<file path="src/rtl/fetch_decode_buffer_pkg.sv">
// Shared definitions for the fetch/decode buffer and the instruction field decoder.
// The execute stage reuses the decoder, so these definitions live here.
package fetch_decode_buffer_pkg;

  localparam int unsigned DefPcW   = 4;
  localparam int unsigned DefInstW = 4;

  localparam logic [1:0] OP_ADD    = 2'b00;
  localparam logic [1:0] OP_SUB    = 2'b01;
  localparam logic [1:0] OP_LOAD   = 2'b10;
  localparam logic [1:0] OP_BRANCH = 2'b11;

  localparam int unsigned OPC_HI = 3;
  localparam int unsigned OPC_LO = 2;
  localparam int unsigned REG_HI = 1;
  localparam int unsigned REG_LO = 0;

endpackage

</file>
<file path="src/rtl/fetch_decode_buffer_inst_field_decode.sv">
// Combinational split of an instruction word into opcode and register index.
module inst_field_decode
  import fetch_decode_buffer_pkg::*;
#(
  parameter int unsigned INST_W = DefInstW
) (
  input  logic [INST_W-1:0] instr_i,
  output logic [1:0]        opcode_o,
  output logic [1:0]        reg_o,
  output logic              is_branch_o
);

  always_comb begin
    opcode_o    = instr_i[OPC_HI:OPC_LO];
    reg_o       = instr_i[REG_HI:REG_LO];
    is_branch_o = (opcode_o == OP_BRANCH);
  end

endmodule

</file>
<file path="src/rtl/fetch_decode_buffer.sv">
// Circular FIFO of {pc, instr} pairs between fetch and execute; head is decoded
// combinationally. Full/empty come from the occupancy counter, not pointer compare.
module fetch_decode_buffer
  import fetch_decode_buffer_pkg::*;
#(
  parameter int unsigned DEPTH  = 4,
  parameter int unsigned PC_W   = DefPcW,
  parameter int unsigned INST_W = DefInstW,
  localparam int unsigned PtrW  = $clog2(DEPTH),
  localparam int unsigned CntW  = $clog2(DEPTH + 1)
) (
  input  logic              clk_i,
  input  logic              rst_ni,
  input  logic              in_valid_i,
  input  logic [PC_W-1:0]   in_pc_i,
  input  logic [INST_W-1:0] in_instr_i,
  output logic              in_ready_o,
  input  logic              flush_i,
  output logic              out_valid_o,
  input  logic              out_ready_i,
  output logic [PC_W-1:0]   out_pc_o,
  output logic [1:0]        out_opcode_o,
  output logic [1:0]        out_reg_o,
  output logic              out_is_branch_o,
  output logic [CntW-1:0]   count_o
);

  logic [PC_W+INST_W-1:0] mem_q [DEPTH];
  logic [PtrW-1:0]        wr_ptr_q, wr_ptr_d;
  logic [PtrW-1:0]        rd_ptr_q, rd_ptr_d;
  logic [CntW-1:0]        count_q, count_d;
  logic                   push, pop;
  logic [PC_W+INST_W-1:0] head;
  logic                   dec_is_branch;

  always_comb begin
    // Ready/valid depend only on the registered count; a same-cycle pop frees nothing.
    in_ready_o  = (count_q != CntW'(DEPTH)) & ~flush_i;
    out_valid_o = (count_q != '0) & ~flush_i;
    push        = in_valid_i & in_ready_o;
    pop         = out_valid_o & out_ready_i;

    wr_ptr_d = wr_ptr_q;
    rd_ptr_d = rd_ptr_q;
    count_d  = count_q;
    if (flush_i) begin
      wr_ptr_d = '0;
      rd_ptr_d = '0;
      count_d  = '0;
    end else begin
      if (push) wr_ptr_d = wr_ptr_q + PtrW'(1);
      if (pop)  rd_ptr_d = rd_ptr_q + PtrW'(1);
      unique case ({push, pop})
        2'b10:   count_d = count_q + CntW'(1);
        2'b01:   count_d = count_q - CntW'(1);
        default: count_d = count_q;
      endcase
    end
  end

  always_ff @(posedge clk_i or negedge rst_ni) begin
    if (!rst_ni) begin
      wr_ptr_q <= '0;
      rd_ptr_q <= '0;
      count_q  <= '0;
    end else begin
      wr_ptr_q <= wr_ptr_d;
      rd_ptr_q <= rd_ptr_d;
      count_q  <= count_d;
    end
  end

  // Storage is not reset; out_valid_o qualifies the head fields.
  always_ff @(posedge clk_i) begin
    if (push) mem_q[wr_ptr_q] <= {in_pc_i, in_instr_i};
  end

  assign head     = mem_q[rd_ptr_q];
  assign out_pc_o = head[PC_W+INST_W-1:INST_W];
  assign count_o  = count_q;

  inst_field_decode #(
    .INST_W (INST_W)
  ) u_decode (
    .instr_i     (head[INST_W-1:0]),
    .opcode_o    (out_opcode_o),
    .reg_o       (out_reg_o),
    .is_branch_o (dec_is_branch)
  );

  assign out_is_branch_o = out_valid_o & dec_is_branch;

endmodule

</file>
<file path="config.mk">
export PLATFORM = asap7
export DESIGN_NAME = fetch_decode_buffer
export DESIGN_NICKNAME = d
export VERILOG_FILES = /design/src/rtl/fetch_decode_buffer_pkg.sv /design/src/rtl/fetch_decode_buffer_inst_field_decode.sv /design/src/rtl/fetch_decode_buffer.sv
export SDC_FILE = /design/constraint.sdc
export NUM_CORES = 1
export LEC_CHECK = 0
export BUFFER_PORTS_ARGS = -buffer_cell BUFx2_ASAP7_75t_R
export CAP_MARGIN = 30
export CORE_UTILIZATION = 50
export CORNER = TC
export DETAILED_ROUTE_END_ITERATION = 8
export PLACE_DENSITY_LB_ADDON = 0.08
export SYNTH_ARGS = -nofsm -noshare
export SYNTH_HDL_FRONTEND = slang
export SYNTH_SLANG_ARGS = --single-unit
</file>
<file path="constraint.sdc">
# times in ps, capacitances in fF
create_clock -name clk_i -period 300 [get_ports clk_i]
set_input_delay 15 -clock clk_i [delete_from_list [all_inputs] [get_ports clk_i]]
set_output_delay 15 -clock clk_i [all_outputs]
set_load 1 [all_outputs]
</file>
Yosys cells after proc, flatten, opt, wreduce, memory -nomap -nowiden
Memories as Yosys holds them, arrays and structs flattened. Cells that the tools add are included.

Register bits after elaboration: 7. Bits of input ports: 13. Output and inout port bits: 14. RAM bits: 32. Logic and storage cells: 30. Memories: 1.

Memories: mem_q (words 4, width 8, read ports 1, clocked after Yosys merged registers in 0, wr ports 1, RTL line fetch_decode_buffer.sv:28) `logic [PC_W+INST_W-1:0] mem_q [DEPTH];`.

Reductions and logical operators: 4. Multiplexer cells: 8. Bitwise operators: 6. Add/subtract/negate cells: 4. Eq/ne operators: 4.

Operator list (number): $mux 2 (4); $pmux 3 s2 (1); $reduce_bool 3->1 (2); $and 1x1->1 (5); $add 2x1->2 const B (2); $eq 2x2->1 const B (2); $reduce_bool 2->1 (2); $add 3x1->3 const B (1); $mux 3 (1); $ne 3x3->1 const B (1); $sub 3x1->3 const B (1); $eq 2x1->1 const B (1); $mux 1 (2); $not 1->1 (1).

Depth between registers and ports, before layout
Gate-level depths: netlist of run 1.

Word-level depth: 6. Gate-level depth with buffers: 7. Mapped depth without buffers: 4.

By module
Synthesis of run 1 repeated with hierarchy kept, for this count alone.

Cells, all modules: 247. Area total of the unflattened synthesis: 31.216 µm².

Modules (own cells, without submodules): fetch_decode_buffer (seq. area each 11.985 µm², times used 1, cells each 242, area an instance 30.778 µm²); inst_field_decode (seq. area each 0.000 µm², times used 1, cells each 5, area an instance 0.437 µm²).

Worst setup path before layout of run 1
No wires, ideal clock.

Path type: register to register. Start: register count_q[0] (netlist: count_o[0]). End: register count_q[0] (netlist: count_o[0]). Slack: 73.3 ps. Required time: 275.2 ps. Period minus slack after synthesis: 226.7 ps. Library setup time: 24.8 ps. Arrival: 201.9 ps. Stages on the path, launching flop included: 8. Path buffers: 3. Cells stage by stage: DFFASRHQNx1 > BUFx6f > NAND2x2 > OA211x2 > BUFx6f > BUFx12f > OA31x2 > OAI21x1.

Longest elaborated chain between the ends: 6. Elaborated cells on any way between the ends: 13. Those cells by class: add/sub (2); eq/ne (3); mux (2); bitwise (4); reduce/logical (2).

Ends and longest elaborated chain: start: declaration (RTL line fetch_decode_buffer.sv:31) `logic [CntW-1:0] count_q, count_d;`; start signal: assignment (RTL line fetch_decode_buffer.sv:69) `count_q <= count_d;`; $ne 3x3->1 or $reduce_bool 3->1 (tied branches) (RTL line fetch_decode_buffer.sv:38, fetch_decode_buffer.sv:39); $and 1x1->1 (on tied branches) (RTL line fetch_decode_buffer.sv:38, fetch_decode_buffer.sv:39); $and 1x1->1 (on tied branches) (RTL line fetch_decode_buffer.sv:40, fetch_decode_buffer.sv:41); $eq 2x1->1 or $eq 2x2->1 (tied branches) (RTL line fetch_decode_buffer.sv:53) `unique case ({push, pop})`; $pmux 3 s2 (RTL line fetch_decode_buffer.sv:53); $mux 3 (RTL line fetch_decode_buffer.sv:46) `if (flush_i) begin`.

Several ways; a longest one is shown, not always the timed one. A chain may end at the register's enable or synchronous reset.

Final worst setup path of run 1
Start: register count_q[1] (netlist: count_o[1]). End: output port out_is_branch_o.

Longest elaborated chain between the ends: 3.

Ends and longest elaborated chain: $reduce_bool 3->1 (RTL line fetch_decode_buffer.sv:39) `out_valid_o = (count_q != '0) & ~flush_i;`; $and 1x1->1 (RTL line fetch_decode_buffer.sv:39); $and 1x1->1 (RTL line fetch_decode_buffer.sv:91) `assign out_is_branch_o = out_valid_o & dec_is_branch;`; end: declaration (RTL line fetch_decode_buffer.sv:24) `output logic out_is_branch_o,`.

Every way passes these cells.

==> results of run 1 <==
worst max path at each step:
stage,start,end,cells after the start
3_3_place_gp,count_o[1]$_DFFE_PN0P_,mem_q[2][7]$_DFFE_PP_,4
5_1_grt,rd_ptr_q[0]$_DFFE_PN0P_,out_is_branch_o,5
2_1_floorplan,count_o[0]$_DFFE_PN0P_,count_o[0]$_DFFE_PN0P_,7
3_5_place_dp,count_o[0]$_DFFE_PN0P_,mem_q[0][3]$_DFFE_PP_,5
4_1_cts,rd_ptr_q[0]$_DFFE_PN0P_,out_is_branch_o,5
6_report,count_o[1]$_DFFE_PN0P_,out_is_branch_o,5
where the power goes:
group / internal, mW / switching [mW] / total (mW) / leakage (nW)
logic: 0.0956 / 0.0798 / 0.175 / 20.1
clock network: 0.0374 / 0.0501 / 0.0875 / 0.784
registers: 0.223 / 0.0292 / 0.252 / 8.38
state kept, by name, summed over array words and instances, names as in the netlist:
| name | count |
|---|---|
| count_o | 3 |
| mem_q | 32 |
| rd_ptr_q | 2 |
| wr_ptr_q | 2 |
layout make-up:
class	count	area (um2)
Clock buffer	8	0.714
Fill cell	357	23.3
Inverter	35	1.60
Multi-Input combinational cell	145	15.1
Sequential cell	39	12.0
Tap cell	56	1.63
Tie cell	7	0.306
Timing Repair Buffer	54	4.18
kinds of logic (layout without fill, tap and decap cells):
group	Yosys count	in the layout	synth area share, %
AND/OR/NAND/NOR	65	65	20.8
XOR/XNOR	2	2	1.05
other	1	7	0.143
buffers and inverters	53	97	11.4
flip-flops	39	39	39.1
AO/OA/AOI/OAI	78	78	27.4
synthesized netlist by cell type:
library cell / n / area (um2)
INVx2: 1 / 0.0583
BUFx6f: 4 / 0.583
BUFx12f: 1 / 0.262
OA211x2: 11 / 1.28
AND4x1: 16 / 1.63
AND2x4: 1 / 0.146
XNOR2x2: 2 / 0.321
TIEHIx1: 1 / 0.0437
AO211x2: 1 / 0.233
NOR2x1: 9 / 0.787
OR4x1: 12 / 1.22
NAND2x2: 1 / 0.146
AO21x2: 17 / 1.74
OR2x2: 1 / 0.0875
AOI22x1: 1 / 0.146
OR5x1: 2 / 0.233
BUFx3: 7 / 0.612
DFFASRHQNx1: 7 / 2.65
DFFHQNx1: 32 / 9.33
OAI21x1: 1 / 0.117
AOI21x1: 8 / 0.933
INVx1: 33 / 1.44
AND3x4: 1 / 0.204
AND2x2: 3 / 0.262
OA21x2: 9 / 0.919
AND3x1: 5 / 0.437
INVx5: 1 / 0.102
OA31x2: 2 / 0.437
NAND2x1: 9 / 0.787
BUFx2: 6 / 0.437
OR3x1: 5 / 0.437
AO31x2: 1 / 0.233
AO21x1: 27 / 2.36
worst max-delay path, cell delays in order (launching register included):
cell and delay (ps):
DFFASRHQNx1 91, BUFx3 37, AO31x2 26, INVx1 15
AND3x1 25, BUFx2 19
repair_timing:
| action | 4_1_cts | 5_1_grt |
|---|---|---|
| setup endpoints to repair | 7 | 0 |
| setup buffers | 2 | 0 |
| endpoints found under the hold margin | 33 | 2 |
| hold buffers | 13 | 2 |
through the flow:
stage	cells	cell area, um2	utilization [%]	setup WS [ps]	hold slack, ps
after floorplan	244	30.9	-	73.3	-6.16
after global placement	319	33.5	57.1	42.1	15.2
after detailed placement	319	33.5	57.1	38.6	15.3
after CTS	342	35.4	60.2	17.5	0.399
after global routing	344	35.5	60.4	5.92	0.0711
final	344	35.5	60.4	16.7	0.504
metal layers:
| metal | share of wire [%] | GRT usage [%] | vias to the layer above |
|---|---|---|---|
| M1 | - | - | 917 |
| M2 | 41 | 19.4 | 1216 |
| M3 | 46 | 14.6 | 125 |
| M4 | 9.4 | 2.04 | 20 |
| M5 | 2.8 | 2.52 | 2 |
| M6 | 0 | 0 | 0 |
| M7 | 0 | 0 | - |
==> flow_metrics.tcl, run 1 <==
set metrics [dict create \
    cp_max_fo 5 \
    ant_nets 0 \
    fin_crit_ps 283 \
    rsz0062_at_grt "false" \
    p_per_area_nw_per_um2 14500 \
    slew_viol_final 0 \
    irDropWorstVdd_mv 2.55 \
    clk_pin_slew_ps 37 \
    cap_violations 0 \
    layout_common_cells "48 x BUFx2, 33 x INVx1, 32 x DFFHQNx1" \
    worstPathRequired_ps 285 \
    wl_m3_um 282 \
    nets 300 \
    setup_viol 0 \
    relSlewSlack_pct 72.3 \
    dr.first_iter.drc_count 65 \
    grt_usage_pct 7.90 \
    dp.final_hpwl_um 415 \
    synth_cell_types 33 \
    h-tree-depth 2 \
    yosys_warnings 1 \
    place_congestion 0.534 \
    r2r_start "count_o[1]$_DFFE_PN0P_" \
    synthToLayoutAreaGrowth_pct 16.0 \
    cts.path.max_buffers 2 \
    fmax_mhz 3530 \
    r2r-end "mem_q[2][7]$_DFFE_PP_" \
    netlist_instances 238 \
    cts_resized 0 \
    route.m4.wl_um 57 \
    via_per_inst 6.63 \
    vias 2280 \
    port_buffers 26 \
    cts_tree "built" \
    pin_count 27 \
    min_path_cells 3 \
    crit_arrival_ps 268 \
    cts-root-buf "BUFx2" \
    r2r_cells 4 \
    core_um2 58.8 \
    syn_area_um2 30.6 \
    post_drt_wl_per_cell_um 1.77 \
    critPathLaunchType "flop" \
    tightest_slew_ps 88.7 \
    grt_start_max_net_pins 26 \
    cts_buffers 5 \
    layout-drive-gt1-share_pct 39.6 \
    critPathKind "flop to output pin" \
    grt_pass1_vias 2080 \
    outcome "finished clean" \
    holdPathEnd "mem_q[1][5]$_DFFE_PP_" \
    die_y_um 9.83 \
    m2_length_um 250 \
    leakagePower_nw 29.2 \
    finalWirelength_um 608 \
    worst_setup_path_end_kind "output pin" \
    drc 0 \
    start_util_pct 52.1 \
    hp-class "input port to flop" \
    min_from "in_pc_i[1]" \
    finalCritPeriodShare_pct 94.4 \
    reg2reg_slack_ps 35 \
    cts.sinks 39 \
    hold_viol 0 \
    gr-total-overflow 0 \
    power_mw 0.515 \
    layout_commonest_cell "BUFx2" \
    syn_avg_cell_area_um2 0.129 \
    synth_seq_area_share_pct 39.1 \
    diodes 0 \
    dieArea_um2 96.6 \
    fin_tns_setup_ps 0 \
    grt_first_pass_wirelength_um 969 \
    row_count 28 \
    clk_latency_ps 53 \
    die_w_um 9.83 \
    dr.pass1.iters 3 \
    clock_skew_ps 4.91 \
    ys_seq_elements 39 \
]
Power figures use the tool's default switching activity.
==> inputs of run 2 (changes only) <==
clock period = 260 ps   (was 300 ps; I/O delays follow)
==> flow_metrics.tcl, run 2 (synthesized netlist as in run 1, its figures left out) <==
set metrics [dict create \
    outcome "finished, violations left" \
    failed_checks "setup timing" \
    fin_ws_ps -13.4 \
    cts_tree "built" \
    grt_pass1_vias 2116 \
    cts.path.max_buffers 2 \
    dp.cells 321 \
    cts_buffers 5 \
    place_area_um2 33.8 \
    leakagePower_nw 33.3 \
    ant_nets 0 \
    pre_cts_slack_ps 13.5 \
    fillers 342 \
    regMostFlops "mem_q" \
    final_area_um2 37.5 \
    die_w_um 9.83 \
    clk_pin_slew_ps 34 \
    port_buffers 26 \
    die_y_um 9.83 \
    multiInputGateArea_um2 15.1 \
    clock_skew_ps 5.51 \
    critPathSlowestCell "DFFASRHQNx1" \
    regArea_um2 12.0 \
    dr.pass1.iters 4 \
    irDropWorstVdd_mv 3.00 \
    relSlewSlack_pct 76.0 \
    dieArea_um2 96.6 \
    gr-total-overflow 0 \
    hp-class "input port to flop" \
    rsz0062_at_grt "true" \
    vias 2377 \
    critPathKind "flop to output pin" \
    tightest_slew_ps 76.7 \
    critPathLaunchType "flop" \
    worstPathRequired_ps 247 \
    cts.sinks 39 \
    dp.final_hpwl_um 401 \
    diodes 0 \
    gr-usage-m2_pct 19.5 \
    worst-path-buf-inv 2 \
    grt_usage_pct 8.25 \
    power_mw 0.612 \
    use_m4_pct 2.83 \
    pin_count 27 \
    via_per_inst 6.62 \
    layout-drive-gt1-share_pct 42.9 \
    grtUsagem3_pct 15.7 \
    cpLargestDelayFamily "flip-flops" \
    crit_arrival_ps 260 \
    grt_first_pass_wirelength_mm 1.02 \
    finalCritPeriodShare_pct 105 \
    core_um2 58.8 \
    worst_setup_path_end_kind "output pin" \
    fmax_mhz 3660 \
    post_drt_wl_per_cell_um 1.75 \
    path_cells "BUFx10 > NAND2x1 > OA211x2 > AO21x1 > AND3x1 > BUFx2" \
    top_usage_layer "M2" \
    cap_violations 0 \
    hold_ws_ps 3.91 \
    setup_viol 7 \
    row_count 28 \
    cp_max_fo 12 \
    start_util_pct 52.1 \
    p_per_area_nw_per_um2 16300 \
    grt_start_max_net_pins 26 \
    synthToLayoutAreaGrowth_pct 22.4 \
    fin_cells 359 \
    largest_register_ffs 32 \
    layout_common_cells "46 x BUFx2, 32 x INVx1, 32 x DFFHQNx1" \
    cts-root-buf "BUFx2" \
    fin_tns_setup_ps -89.0 \
    fin_util_pct 63.8 \
    nets 315 \
    finalWirelength_um 628 \
    layout_commonest_cell "BUFx2" \
    cpPeakStageDelay_ps 70 \
    drc 0 \
    place_congestion 0.516 \
    dr.first_iter.drc_count 42 \
    slew_viol_final 0 \
    h-tree-depth 2 \
    fin_crit_ps 273 \
    hold_viol 0 \
    clk_latency_ps 54 \
]
## run 2: path summary, 6_finish.rpt
path                                               from  cells past startpoint                       to  slack, ps
worst min-delay path                        out_ready_i                      4   count_o[2]$_DFFE_PN0P_          4
worst max-delay path            rd_ptr_q[1]$_DFFE_PN0P_                      6          out_is_branch_o        -13
worst min register to register    mem_q[3][7]$_DFFE_PP_                      2    mem_q[3][7]$_DFFE_PP_         65
worst max register to register   count_o[0]$_DFFE_PN0P_                      6    mem_q[0][5]$_DFFE_PP_          7
min in group asynchronous                        rst_ni                      5   count_o[0]$_DFFE_PN0P_         12
max in group asynchronous                        rst_ni                      5  wr_ptr_q[0]$_DFFE_PN0P_        228
## run 2: layout make-up
cell class	count	area share (%)
inverters	35	4.32
clock buffers	7	1.83
clock inverters	1	0.194
multi-input cells	145	40.3
well taps	56	4.36
tie cells	7	0.817
repair buffers	69	16.2
flip-flops and latches	39	32.0
## run 2: report_power, final
group | leakage [nW] | total, mW | switching, mW | internal [mW]
clock network | 0.861 | 0.104 | 0.0593 | 0.0442
logic | 24.1 | 0.221 | 0.0984 | 0.122
registers | 8.38 | 0.288 | 0.0305 | 0.257
## run 2: worst reg2reg max path, stage delays in order, from the launching register on
cell         delay, ps
DFFASRHQNx1         71
BUFx3               27
NAND2x2             14
OA211x2             44
BUFx6f              32
AND4x1              35
AO21x2              17
## run 2: repair_timing
| action | CTS | global route |
|---|---|---|
| setup buffers | 6 | 1 |
| cloned | 2 | 0 |
| gates resized for setup | 13 | 0 |
| endpoints found under the hold margin | 34 | 0 |
| setup endpoints to repair | 9 | 22 |
| hold buffers | 21 | 0 |
## run 2: layer usage
metal | vias up | share of wire, % | wire (um)
M1 | 947 | - | -
M2 | 1288 | 41 | 255
M3 | 123 | 47 | 295
M4 | 19 | 9.7 | 61
M5 | 0 | 2.4 | 15
M6 | 0 | 0 | 0
M7 | - | 0 | 0
==> inputs of run 3 (changes only) <==
ABC_AREA = 1   (was default)
CTS_CLUSTER_SIZE = 20   (was default)
==> flow_metrics.tcl, run 3 <==
set metrics [dict create \
    outcome "finished, violations left" \
    failed_checks "setup timing" \
    fin_cells 346 \
    vias 2028 \
    fin_util_pct 66.4 \
    synth_cell_types 25 \
    cpMostUsedCell "AO21x1" \
    grt_pass1_vias 1965 \
    yosysMostFrequentCell "AO21x1" \
    switching_share_pct 31.6 \
    core_um2 54.7 \
    grt_start_max_net_pins 18 \
    hp-class "input port to flop" \
    cap_violations 0 \
    pre_cts_slack_ps 10.1 \
    use_m4_pct 2.66 \
    dp.final_hpwl_um 358 \
    synth-main-ff-cell "DFFHQNx1" \
    crit_arrival_ps 262 \
    syn_avg_cell_area_um2 0.132 \
    pwr-share-seq_pct 37.4 \
    die_w_um 9.55 \
    irDropWorstVdd_mv 5.85 \
    largest_register_ffs 32 \
    cts_tree "built" \
    clock_skew_ps 4.91 \
    async_flop_share_pct 17.9 \
    fin_ws_ps -14.9 \
    ys_top_cells_by_area "DFFHQNx1 33%, AO21x1 19%, NOR2x1 12%" \
    route.m4.wl_um 39 \
    synth_common_cells "62 x AO21x1, 40 x NOR2x1, 32 x DFFHQNx1" \
    relSlewSlack_pct 82.0 \
    finalWirelength_um 511 \
    row_count 27 \
    critPathSlowestCell "DFFASRHQNx1" \
    clk_latency_ps 54 \
    ant_nets 0 \
    power_mw 0.986 \
    critPathKind "flop to output pin" \
    place_congestion 0.511 \
    clk_pin_slew_ps 38 \
    worstPathRequired_ps 247 \
    dp.cells 306 \
    worst_setup_path_end_kind "output pin" \
    p_sw_mw 0.312 \
    post_drt_wl_per_cell_um 1.48 \
    m2_length_um 216 \
    diodes 0 \
    gr-total-overflow 0 \
    fin_tns_setup_ps -68.0 \
    pin_count 27 \
    tightest_slew_ps 57.7 \
    place_area_um2 32.0 \
    synthToLayoutAreaGrowth_pct 27.3 \
    synth.top_cell.area_share_pct 32.7 \
    layout_commonest_cell "AO21x1" \
    critPathLaunchType "flop" \
    hold_ws_ps 7.39 \
    dieArea_um2 91.3 \
    cts.path.max_buffers 2 \
    grtUsagem3_pct 14.5 \
    nets 304 \
    wl_m3_um 242 \
    setup_viol 7 \
    grt_usage_pct 7.34 \
    fmax_mhz 3640 \
    layout-drive-gt1-share_pct 35.3 \
    gr-usage-m2_pct 16.7 \
    path_cells "BUFx6f > AO21x1 > AO21x1 > NAND2x1 > AND3x1 > BUFx3" \
    cts-root-buf "BUFx2" \
    drc 0 \
    dr.first_iter.drc_count 34 \
    die_y_um 9.55 \
    p_per_area_nw_per_um2 27100 \
    regMostFlops "mem_q" \
    top_usage_layer "M2" \
    start_util_pct 52.1 \
    leakagePower_nw 30.7 \
    slew_viol_final 0 \
    rsz0062_at_grt "true" \
    p_int_mw 0.674 \
    grt_first_pass_wirelength_um 855 \
    netlist_instances 216 \
    h-tree-depth 2 \
    port_buffers 26 \
    finalCritPeriodShare_pct 106 \
    cp_max_fo 4 \
    power_frac_clock_pct 17.7 \
    via_per_inst 5.86 \
    yosys_warnings 1 \
    ys_seq_elements 39 \
    power.share.combinational_pct 44.9 \
    synth_seq_area_share_pct 42.0 \
    cpPeakStageDelay_ps 75 \
    dr.pass1.iters 3 \
    synth_top_area_cell "DFFHQNx1" \
    fin_crit_ps 275 \
    cts_buffers 5 \
    layout_common_cells "62 x AO21x1, 50 x BUFx2, 40 x NOR2x1" \
    syn_area_um2 28.5 \
    final_area_um2 36.3 \
    hold_viol 0 \
    cts.sinks 39 \
]
==> run 3: changes by cell type after synthesis, sizes merged, moves of 5 or more <==
cell   delta
NOR2     +33
AO21     +23
INV      -21
AND4     -16
OR4      -12
OA211    -11
OA21      -7
AOI21     -5
OAI21     +5
==> run 3: final timing paths <==
kind | from | to | slack, ps | cells past startpoint
worst max register to register | count_o[1]$_DFFE_PN0P_ | count_o[2]$_DFFE_PN0P_ | 8 | 8
worst max-delay path | rd_ptr_q[1]$_DFFE_PN0P_ | out_is_branch_o | -15 | 6
worst min-delay path | flush_i | count_o[0]$_DFFE_PN0P_ | 7 | 4
min in group asynchronous | rst_ni | count_o[1]$_DFFE_PN0P_ | 9 | 5
max in group asynchronous | rst_ni | wr_ptr_q[1]$_DFFE_PN0P_ | 231 | 5
worst min register to register | mem_q[3][1]$_DFFE_PP_ | mem_q[3][1]$_DFFE_PP_ | 69 | 2
==> run 3: per-layer routing <==
layer	vias up	part of all wire [%]
M7	-	0
M3	94	47
M2	1065	42
M5	0	2.3
M4	20	7.6
M6	0	0
M1	849	-
==> run 3: power groups by stage <==
| stage | Clock, mW | Combinational [mW] | Sequential [mW] |
|---|---|---|---|
| finish | 0.175 | 0.443 | 0.368 |
| global route | 0.180 | 0.463 | 0.373 |
| CTS | 0.176 | 0.426 | 0.371 |
| detailed placement | 0 | 0.399 | 0.378 |
| global placement | 0 | 0.398 | 0.377 |
| floorplan | 0 | 0.332 | 0.365 |
==> run 3: kinds of logic after synthesis <==
kind of cell,Yosys count,share of synthesized area [%]
and+or+nand+nor,70,23.2
AOI/OAI and AO/OA,78,25.2
other,1,0.153
DFF,39,42.0
buffers and inverters,28,9.40
==> run 3: what timing repair did <==
action | CTS | global route
setup buffers | 6 | 4
gates resized for setup | 9 | 4
hold buffers | 21 | 0
gates cloned | 0 | 1
setup endpoints to repair | 9 | 10
endpoints found under the hold margin | 42 | 0
pin swaps | 2 | 4
==> run 3: layout make-up <==
cell class,instances,area [um2]
Timing Repair Buffer,76,6.46
Tap cell,54,1.57
Fill cell,315,18.4
Multi-Input combinational cell,148,13.9
Sequential cell,39,12.0
Clock buffer,8,1.44
Inverter,14,0.700
Tie cell,7,0.306
==> run 3: worst max-delay path, delay by kind of cell (launching register included) <==
family	cells	cell delay, ps
flip-flops	1	75
AO/OA/AOI/OAI	2	46
AND/OR/NAND/NOR	2	42
buffers and inverters	2	44
